### src/rtl/mmio_uart_tx.sv
// mmio_uart_tx: memory-mapped 8N1 UART transmitter with a TX FIFO and store back-pressure.
// Registers: 0x0 TXDATA (store), 0x4 STATUS (load), 0x8 DIVISOR (store/load).
module mmio_uart_tx #(
  parameter int          FIFO_DEPTH      = 4,
  parameter logic [15:0] DEFAULT_DIVISOR = 16'd16
) (
  input  logic        clk,
  input  logic        rst_n,
  input  logic        req_valid,
  input  logic        req_write,
  input  logic [3:0]  req_addr,
  input  logic [15:0] req_wdata,
  output logic        clk_stall,
  output logic [31:0] rdata,
  output logic        tx,
  output logic        irq_empty
);
  localparam int AW = $clog2(FIFO_DEPTH);
  localparam int CW = $clog2(FIFO_DEPTH + 1);
  typedef enum logic [1:0] {IDLE, START, DATA, STOP} state_t;
  state_t state, state_n;
  logic [7:0] mem [FIFO_DEPTH];
  logic [AW-1:0] wptr, rptr;
  logic [CW-1:0] count;
  logic [15:0] divisor, baud, div_m1;
  logic [7:0] shift;
  logic [2:0] bit_cnt;
  logic empty, full, busy, bit_end, wr_tx, wr_div, push, pop;
  logic [31:0] rd_val;
  assign empty = count == '0;
  assign full = count == CW'(FIFO_DEPTH);
  assign busy = state != IDLE;
  assign bit_end = baud == '0;
  assign div_m1 = divisor - 16'd1;
  assign wr_tx = req_valid && req_write && req_addr == 4'h0;
  assign wr_div = req_valid && req_write && req_addr == 4'h8;
  // A full FIFO still accepts the store in the cycle the serialiser pops.
  assign clk_stall = wr_tx && full && !pop;
  assign push = wr_tx && !clk_stall;
  assign rd_val = req_addr == 4'h4 ? {24'b0, 4'(count), full, empty, busy, 1'b0}
                : req_addr == 4'h8 ? {16'b0, divisor} : 32'b0;
  always_comb begin
    state_n = state;
    pop = 1'b0;
    unique case (state)
      IDLE: begin
        pop = !empty;
        state_n = empty ? IDLE : START;
      end
      START: state_n = bit_end ? DATA : START;
      DATA: state_n = bit_end && bit_cnt == 3'd7 ? STOP : DATA;
      STOP: begin
        pop = bit_end && !empty;
        state_n = !bit_end ? STOP : empty ? IDLE : START;
      end
    endcase
  end
  always_ff @(posedge clk)
    if (push) mem[wptr] <= req_wdata[7:0];
  always_ff @(posedge clk or negedge rst_n)
    if (!rst_n) begin
      state <= IDLE;
      wptr <= '0;
      rptr <= '0;
      count <= '0;
      divisor <= DEFAULT_DIVISOR;
      baud <= '0;
      shift <= '0;
      bit_cnt <= '0;
      tx <= 1'b1;
      rdata <= '0;
      irq_empty <= 1'b1;
    end else begin
      state <= state_n;
      if (push) wptr <= wptr + AW'(1);
      if (pop) rptr <= rptr + AW'(1);
      count <= count + CW'(push) - CW'(pop);
      if (wr_div) divisor <= req_wdata < 16'd2 ? 16'd2 : req_wdata;
      if (req_valid && !req_write) rdata <= rd_val;
      irq_empty <= empty && !busy;
      // Registered pin keeps tx glitch-free; it trails the state by one cycle.
      tx <= state == START ? 1'b0 : state == DATA ? shift[0] : 1'b1;
      if (pop) begin
        shift <= mem[rptr];
        bit_cnt <= '0;
        baud <= div_m1;
      end else if (busy) begin
        baud <= bit_end ? div_m1 : baud - 16'd1;
        if (state == DATA && bit_end) begin
          shift <= shift >> 1;
          bit_cnt <= bit_cnt + 3'd1;
        end
      end
    end
endmodule

### config.mk
export PLATFORM = asap7
export DESIGN_NAME = mmio_uart_tx
export DESIGN_NICKNAME = d
export VERILOG_FILES = /design/src/rtl/mmio_uart_tx.sv
export SDC_FILE = /design/constraint.sdc
export NUM_CORES = 1
export LEC_CHECK = 0
export BUFFER_PORTS_ARGS = -buffer_cell BUFx2_ASAP7_75t_R
export CORE_MARGIN = 1
export CORE_UTILIZATION = 60
export CORNER = BC
export CTS_BUF_LIST = BUFx8_ASAP7_75t_R
export CTS_CLUSTER_DIAMETER = 15
export DETAILED_ROUTE_END_ITERATION = 7
export PLACE_DENSITY = 0.82
export SLEW_MARGIN = 10
export SYNTH_ARGS = -nofsm -noshare
export SYNTH_HDL_FRONTEND = slang
export SYNTH_SLANG_ARGS = --single-unit
### constraint.sdc
# times in ps, capacitances in fF
create_clock -name clk -period 343 [get_ports clk]
set_clock_uncertainty 10 [all_clocks]
set_input_delay 68.6 -clock clk [delete_from_list [all_inputs] [get_ports clk]]
set_output_delay 68.6 -clock clk [all_outputs]
set_load 2 [all_outputs]
==> implementation parameters, run 1 <==
Parameter                              Value

Drt
  Drt wl/cell    around 2 um
  Router iterations before antenna repair    4
  DRC violation total after the first TritonRoute iteration    209
  Drt via density    around 7.5
  Drt total wl    between 1500 and 2000 um
  Post-detailed-route count of antenna-violating nets    0
  Number of design rule violations left after detail routing    0
  Overall via count from detail_route    5872

Synth
  Yosys warning count    1
  Cell count after synthesis    roughly 600
  Average cell area after synthesis    0.1385 sq um
  Unique masters post-synth    41
  Combined area of all synthesized cells    approximately 82 sq um
  Sequential fraction of the synthesis area    0.4361
  Number of register bits inferred by synthesis    102
  Share of synthesized registers carrying an async set or reset    0.6863
  Primary FF master, synth    DFFASRHQNx1

Clock tree
  Clock transition at path regs    around 15 ps
  CTS tree    done
  Num CTS Buffers    9
  Root cell of the clock tree    BUFx8
  Max Buffers Root-to-Sink    2
  Number of cells upsized or downsized after cts    0
  Clock latency on the worst-skew pair    43 ps
  Number of buffers inserted by post-CTS setup repair    0
  Number of sinks driven by the clock tree    just over 100
  H-tree depth    3
  CTS Hold Buffers Added    0

Floorplanning
  Die X-Extent    about 14 um
  Cell Rows    43
  I/O pins    59
  Effective utilization at floorplan    0.6073
  Total Die Area    ~190 sq um
  Area inside the core boundary    ~140 sq um
  Y dimension of the die    between 10 and 15 um

Min path
  Min-delay src    rdata[8]$_DFFE_PN0P_
  Hold crit path type    reg2reg

STA
  Count of final max-slew check failures    0
  Worst slew pin tran    roughly 120 ps
  Final setup violation count    0
  Final worst path period need    326.9 ps
  Setup repair after global routing missed its margin    no
  Final period util    0.9532
  Hold violation total from the final report    0
  Achievable Freq    between 3000 and 4000 MHz
  Headroom to the max-slew limit    0.6368
  Total negative slack    0 ps
  Setup ws final    16.05 ps

Power
  Maximum ir drop on the vdd rail    ~4.6 mV
  Total power divided by cell area    around 13000 nW/um^2
  Static power due to leakage    around 50 nW

Final layout
  Finished Cell Area    90.69 sq um
  Final core occ    0.6697
  Layout-stage area growth over the synthesis result    10.26%
  Most frequent cells in the layout    80 x AO21x1, 73 x INVx1, 70 x DFFASRHQNx1, 70 x TIEHIx1, 42 x BUFx2
  Antenna cell count    0
  Final Net Count    722
  Share of final-layout standard cells stronger than drive strength 1    0.2521
  Fillers    about 700
  Most common cell after layout, fill and taps aside    AO21x1

Run
  Number of violations of the max-capacitance limit    0

Critical path
  Worst endpoint required time    264 ps
  Worst reg2reg startpoint    baud[8]$_DFFE_PN0P_
  CP Launch Point    baud[4]$_DFFE_PN0P_
  CP Capture Type    output port
  Critical Path AT    roughly 250 ps
  Worst Path Max Fanout    13
  Sort of element at the start of the critical path    flop
  Setup CP Type    reg2out

Placed design
  IO Port Bufs    42
  Worst-case setup slack after placement    50.71 ps
  Detailed placer's ending HPWL    1170 um
  Gp weighted congestion    about 0.54
  Cell Area, Placed    roughly 88 sq um

GRT
  Largest net degree at the start of global routing    35
  Gr ovfl total    0
  Via count of the first global-routing pass    about 5300
  First-pass GRT wire length    2593 um
  Total routing usage reported by global routing    0.1046

Outcome
  Run status    completed
## path summary, 6_finish.rpt
| kind | to | slack [ps] | depth (start not counted) |
|---|---|---|---|
| max | clk_stall | 16 | 6 |
| min | rdata[8]$_DFFE_PN0P_ | 28 | 1 |
| max reg2reg | count[2]$_DFF_PN0_ | 44 | 8 |
| min reg2reg | rdata[8]$_DFFE_PN0P_ | 28 | 1 |
| max in group asynchronous | shift[3]$_DFFE_PN0P_ | 221 | 2 |
| min in group asynchronous | rdata[12]$_DFFE_PN0P_ | 36 | 1 |
## metrics by stage
stage / hold WS, ps / power (W) / cells
after floorplan: 26.88 / 0.0008766 / 678
after global placement: 27.74 / 0.0009194 / 768
after detailed placement: 28.22 / 0.0009271 / 768
final: 28.05 / 0.001208 / 788
after global routing: 27.65 / 0.001243 / 788
after CTS: 28.41 / 0.001207 / 784
## registers in the layout, indices dropped and copies added (netlist names)
| name | cells |
|---|---|
| mem | 32 |
| baud | 16 |
| divisor | 16 |
| rdata | 16 |
| shift | 8 |
| bit_cnt | 3 |
| count | 3 |
| rptr | 2 |
| state | 2 |
| wptr | 2 |
| irq_empty | 1 |
| tx | 1 |
## power by group
part	internal, W	switching [W]	leakage [nW]
logic	0.000161	0.000150	35.3
clock network	0.000129	0.000160	1.71
registers	0.000508	0.000100	12.8
total	0.000798	0.000410	49.7
## layer usage
metal,routed length (um),GRT usage,vias up
M4,194,0.02144,50
M3,805,0.2109,471
M5,42,0.02889,0
M1,-,-,2154
M2,560,0.2500,3197
M6,0,0,0
M7,0,0,-
## kinds of logic (layout without fill, tap and decap cells)
group	after synthesis	after routing	share of synthesized area
flops	102	102	0.4361
other cells	2	86	0.001064
simple gates	146	146	0.1670
buf+inv	119	143	0.08846
fa+ha+maj	1	1	0.002482
xor+xnor	21	21	0.04095
compound gates	203	203	0.2640
## cells in the mapped netlist, drive strengths merged (5+ instances only)
| master | number | area (sq um) |
|---|---|---|
| AO21 | 80 | 6.998 |
| OR4 | 9 | 0.9185 |
| BUF | 48 | 4.170 |
| XOR2 | 5 | 0.8019 |
| INV | 71 | 3.106 |
| DFFASRHQN | 70 | 26.54 |
| AND5 | 5 | 0.7582 |
| OA21 | 34 | 3.470 |
| OAI21 | 17 | 1.983 |
| AND4 | 14 | 1.443 |
| XNOR2 | 16 | 2.566 |
| DFFHQN | 32 | 9.331 |
| OR3 | 24 | 2.100 |
| NAND2 | 22 | 1.983 |
| AND2 | 17 | 1.487 |
| NOR2 | 25 | 2.187 |
| OA211 | 23 | 2.683 |
| AOI21 | 28 | 3.266 |
| AND3 | 22 | 1.925 |
## area by class of cell
| class | instances | area (sq um) | share of cell area |
|---|---|---|---|
| multi-input cells | 371 | 39.02 | 0.4302 |
| tie cells | 86 | 3.762 | 0.04148 |
| clock inverters | 7 | 0.5103 | 0.005627 |
| repair buffers | 56 | 4.345 | 0.04791 |
| flip-flops and latches | 102 | 35.87 | 0.3955 |
| clock buffers | 9 | 1.575 | 0.01736 |
| inverters | 71 | 3.106 | 0.03424 |
| well taps | 86 | 2.508 | 0.02765 |
## critical path: stages, from the launching register on
cell	delay, ps
DFFASRHQNx1	57
AND5x1	38
AND4x2	43
OA21x2	29
OR4x1	15
INVx1	5
BUFx2	15
No activity file was read; power rests on OpenSTA's default activity.
==> inputs of run 2 (changes only) <==
==> constraint.sdc (replaced) <==
# times in ps, capacitances in fF
create_clock -name clk -period 343 [get_ports clk]
set_clock_uncertainty 10 [all_clocks]
set_input_delay 34.3 -clock clk [delete_from_list [all_inputs] [get_ports clk]]
set_output_delay 34.3 -clock clk [all_outputs]
set_load 2 [all_outputs]
==> run 2 against run 1 <==
Against the previous run:
- non-clock buffer count rose by 3
- sequential power about the same
- combinational power barely moved
- core utilization grew 0.33 points
- clock power is 4% higher
- first-iteration DRC count is 29% lower
- sequential cell count did not move
- maximum frequency rose by 5.8%
==> implementation parameters, run 2 (synthesis gave the netlist of run 1 again) <==
Parameter                              Value

Outcome
  Run status    completed

Placed design
  Detailed placer's ending HPWL    about 1100 um
  IO Port Bufs    42
  Gp weighted congestion    ~0.55
  Placed instance count    roughly 770
  Worst-case setup slack after placement    slightly below 60 ps

Final layout
  Most frequent cells in the layout    80 x AO21x1, 73 x INVx1, 70 x DFFASRHQNx1, 70 x TIEHIx1, 51 x BUFx2
  Final Net Count    roughly 730
  Layout-stage area growth over the synthesis result    10.81%
  Antenna cell count    0
  Largest Register    mem
  Most common cell after layout, fill and taps aside    AO21x1
  Number of non-filler instances in the completed layout    791
  Share of final-layout standard cells stronger than drive strength 1    0.2553
  Max reg flops    32
  Final core occ    0.6730

Clock tree
  Clock latency on the worst-skew pair    between 40 and 50 ps
  Clock transition at path regs    around 15 ps
  Number of buffers inserted by post-CTS setup repair    0
  H-tree depth    3
  Number of cells upsized or downsized after cts    0
  Num CTS Buffers    9
  Root cell of the clock tree    BUFx8
  CTS Hold Buffers Added    9
  Number of sinks driven by the clock tree    102
  Max Buffers Root-to-Sink    2
  CTS tree    done

GRT
  First-pass GRT wire length    roughly 2600 um
  Total routing usage reported by global routing    0.1034
  Gr ovfl total    0
  Largest net degree at the start of global routing    35
  Via count of the first global-routing pass    5282

Drt
  Drt via density    7.346
  DRC violation total after the first TritonRoute iteration    ~150
  Drt wl/cell    1.979 um
  Overall via count from detail_route    about 5800
  Number of design rule violations left after detail routing    0
  Post-detailed-route count of antenna-violating nets    0
  Drt total wl    between 1500 and 2000 um
  Router iterations before antenna repair    6

STA
  Final setup violation count    0
  Worst slew pin tran    around 110 ps
  Achievable Freq    3236 MHz
  Setup ws final    roughly 34 ps
  Count of final max-slew check failures    0
  Hold violation total from the final report    0
  Final worst path period need    between 300 and 400 ps
  Total negative slack    0 ps
  Final period util    0.9009
  Headroom to the max-slew limit    0.6419
  Setup repair after global routing missed its margin    no

Critical path
  Worst endpoint required time    299 ps
  Sort of element at the start of the critical path    flop
  CP Capture Type    output port
  Critical Path AT    265 ps
  Worst Path Max Fanout    14
  Reg2Reg Setup Slack    57 ps
  Setup CP Type    reg2out

Run
  Number of violations of the max-capacitance limit    0

Floorplanning
  Total Die Area    187.9 sq um
  I/O pins    59
  Effective utilization at floorplan    0.6073
  Area inside the core boundary    between 100 and 150 sq um
  Y dimension of the die    between 10 and 15 um
  Die X-Extent    ~14 um
  Cell Rows    43

Power
  Maximum ir drop on the vdd rail    4.721 mV
  Static power due to leakage    49.60 nW
  Total power divided by cell area    between 10000 and 15000 nW/um^2

Min path
  Hold crit path type    in2async
[run 2: changes by cell type in the layout (fill, tap and decap cells not counted)]
cell,previous run,this run
INVx2,1,0
INVx6,1,0
BUFx3,13,7
BUFx2,42,51
CKINVDCx5p33,0,1
BUFx8,9,10
[run 2: final cells by class]
cell class,count,area (sq um)
timing repair buffer,59,4.476
clock buffer,10,1.750
multi-input combinational,371,39.02
fill,693,44.28
clock inverter,6,0.6561
tap,86,2.508
inverter,71,3.106
sequential,102,35.87
tie,86,3.762
[run 2: final timing paths]
check,endpoint,start,cells after the start
hold / removal,baud[14]$_DFFE_PN0P_,rst_n,1
max in group asynchronous,rdata[1]$_DFFE_PN0P_,rst_n,2
setup reg to reg,wptr[1]$_DFFE_PN0P_,baud[0]$_DFFE_PN0P_,6
min in group clk,divisor[6]$_DFFE_PN0P_,req_wdata[6],2
setup / recovery,clk_stall,baud[0]$_DFFE_PN0P_,6
hold reg to reg,rdata[15]$_DFFE_PN0P_,rdata[15]$_DFFE_PN0P_,1
[run 2: routing by layer]
layer	vias to the layer above	wire [um]	track usage
M1	2160	-	-
M2	3186	559	0.2400
M3	409	800	0.2143
M4	56	162	0.02102
M5	0	43	0.02846
M6	0	0	0
M7	-	0	0
[run 2: worst max-delay path, stage by stage (launching register included)]
cell and delay [ps]:
DFFASRHQNx1 63, AND5x2 33, AND4x2 44, OA21x2 40, OR4x1 20, INVx1 6
BUFx2 15
[run 2: stage by stage]
| stage | cell area [sq um] | hold slack, ps | total power, W |
|---|---|---|---|
| 6_report | 91.14 | 0.4474 | 0.001220 |
| 4_1_cts | 91.14 | 0.9465 | 0.001219 |
| 3_5_place_dp | 88.08 | 28.06 | 0.0009259 |
| 3_3_place_gp | 88.08 | 27.71 | 0.0009191 |
| 5_1_grt | 91.14 | 0.4837 | 0.001255 |
| 2_1_floorplan | 85.92 | -1.492 | 0.0008766 |
[run 2: power by group]
part / switching, W / internal (W) / total [W] / leakage [nW]
Combinational: 0.000149 / 0.000163 / 0.000312 / 35.0
Sequential: 0.000101 / 0.000508 / 0.000609 / 12.8
Clock: 0.000159 / 0.000141 / 0.000300 / 1.83
==> inputs of run 3 (changes only) <==
--- a/config.mk
+++ b/config.mk
@@ -6,6 +6,7 @@
 export NUM_CORES = 1
 export LEC_CHECK = 0
 export BUFFER_PORTS_ARGS = -buffer_cell BUFx2_ASAP7_75t_R
+export CAP_MARGIN = 20
 export CORE_MARGIN = 1
 export CORE_UTILIZATION = 60
 export CORNER = BC
@@ -13,6 +14,7 @@
 export CTS_CLUSTER_DIAMETER = 15
 export DETAILED_ROUTE_END_ITERATION = 7
 export PLACE_DENSITY = 0.82
+export RECOVER_POWER = 50
 export SLEW_MARGIN = 10
 export SYNTH_ARGS = -nofsm -noshare
 export SYNTH_HDL_FRONTEND = slang
==> run 3 against run 2 <==
Against the previous run:
- combinational power about the same
- core utilization barely moved
- critical path depth stayed put
==> implementation parameters, run 3 (synthesis gave the netlist of run 1 again) <==
Parameter                              Value

Floorplanning
  Y dimension of the die    13.71 um
  Effective utilization at floorplan    0.6073
  Total Die Area    roughly 190 sq um
  I/O pins    roughly 60
  Die X-Extent    13.71 um
  Cell Rows    43
  Area inside the core boundary    135.4 sq um

STA
  Achievable Freq    3234 MHz
  Worst slew pin tran    114.4 ps
  Total negative slack    0 ps
  Final period util    0.9016
  Count of final max-slew check failures    0
  Headroom to the max-slew limit    0.6426
  Final worst path period need    between 300 and 400 ps
  Hold violation total from the final report    0
  Final setup violation count    0
  Setup repair after global routing missed its margin    no

Drt
  Drt total wl    ~1600 um
  Overall via count from detail_route    ~5800
  Post-detailed-route count of antenna-violating nets    0
  Drt wl/cell    roughly 2.0 um
  Number of design rule violations left after detail routing    0
  Drt via density    7.297
  Router iterations before antenna repair    4
  DRC violation total after the first TritonRoute iteration    ~150

Clock tree
  CTS tree    done
  Num CTS Buffers    9
  Clock transition at path regs    approximately 15 ps
  Root cell of the clock tree    BUFx8
  Clock latency on the worst-skew pair    roughly 43 ps
  Max Buffers Root-to-Sink    2
  H-tree depth    3
  Number of sinks driven by the clock tree    about 100
  Number of cells upsized or downsized after cts    0

GRT
  Gr ovfl total    0
  Largest net degree at the start of global routing    35
  First-pass GRT wire length    ~2600 um
  Via count of the first global-routing pass    approximately 5300
  Total routing usage reported by global routing    0.1034

Placed design
  Gp weighted congestion    ~0.55
  IO Port Bufs    42
  Detailed placer's ending HPWL    1143 um

Critical path
  Setup CP Type    reg2out
  CP Capture Type    output port
  Crit-path max cell delay    63 ps
  Critical Path AT    ~260 ps
  Cell breakdown of the critical path    AND5x2 > AND4x2 > OA21x2 > OR4x1 > INVx1 > BUFx2
  Worst Path Max Fanout    14
  Worst endpoint required time    between 200 and 300 ps
  Sort of element at the start of the critical path    flop
  Crit path max-delay cell type    DFFASRHQNx1

Outcome
  Run status    completed

Run
  Number of violations of the max-capacitance limit    0

Final layout
  Max reg flops    32
  Most frequent cells in the layout    80 x AO21x1, 73 x INVx1, 70 x DFFASRHQNx1, 70 x TIEHIx1, 53 x BUFx2
  Antenna cell count    0
  Largest Register    mem
  Most common cell after layout, fill and taps aside    AO21x1
  Share of final-layout standard cells stronger than drive strength 1    0.2553
  Layout-stage area growth over the synthesis result    10.78%
  Final Net Count    725

Power
  Maximum ir drop on the vdd rail    4.732 mV
  Static power due to leakage    between 40 and 50 nW
  Total power after layout    around 0.0012 W
  Total power divided by cell area    roughly 13000 nW/um^2

Min path
  Hold crit path type    in2async
run 3: cell types whose count changed in the layout (fill, tap and decap cells not counted):
cell   delta
BUFx2     +2
BUFx3     -2
run 3: worst paths after layout:
check	slack (ps)	from	endpoint	cells past startpoint
max in group asynchronous	245	rst_n	rdata[9]$_DFFE_PN0P_	2
min in group clk	1	req_wdata[4]	divisor[4]$_DFFE_PN1P_	2
worst min register to register	28	rdata[15]$_DFFE_PN0P_	rdata[15]$_DFFE_PN0P_	1
worst max-delay path	34	baud[0]$_DFFE_PN0P_	clk_stall	6
worst max register to register	57	baud[0]$_DFFE_PN0P_	wptr[1]$_DFFE_PN0P_	6
worst min-delay path	0.7	rst_n	baud[14]$_DFFE_PN0P_	1
run 3: per-layer routing:
metal / GRT usage / wire length (um)
M2: 0.2400 / 555
M3: 0.2143 / 807
M4: 0.02102 / 167
M5: 0.02846 / 42
M6: 0 / 0
M7: 0 / 0
run 3: report_power, final:
part | total [W] | internal (W) | switching [W] | leakage (nW)
Sequential | 0.000609 | 0.000508 | 0.000101 | 12.8
Clock | 0.000300 | 0.000141 | 0.000159 | 1.83
Combinational | 0.000311 | 0.000162 | 0.000149 | 34.9
Total | 0.00122 | 0.000811 | 0.000409 | 49.6
run 3: through the flow:
stage                     hold slack (ps)  std cells  setup slack, ps  instance area (sq um)  utilization
after floorplan                    -1.492        678            83.21                  85.92            -
after global placement              27.71        766            63.32                  88.08       0.6504
after detailed placement            28.06        766            58.82                  88.08       0.6504
after CTS                          0.9465        791            32.88                  91.14       0.6730
after global routing               0.4837        791            24.66                  91.11       0.6728
final                              0.7270        791            33.76                  91.11       0.6728
run 3: cell type report:
class	instances	area, sq um
multi-input cells	371	39.02
fillers	694	44.31
flip-flops and latches	102	35.87
clock buffers	10	1.750
repair buffers	59	4.447
clock inverters	6	0.6561
tie cells	86	3.762
well taps	86	2.508
inverters	71	3.106
run 3: worst max-delay path, delay by kind of cell, from the launching register on:
| kind | cells | cell delay [ps] |
|---|---|---|
| AOI/OAI and AO/OA | 1 | 40 |
| buffers and inverters | 2 | 21 |
| DFF | 1 | 63 |
| and+or+nand+nor | 3 | 96 |
run 3: timing repair:
action | 4_1_cts | 5_1_grt
setup buffers | 0 | 0
hold buffers | 9 | 0
endpoints found under the hold margin | 9 | 0
endpoints found under the setup margin | 0 | 0
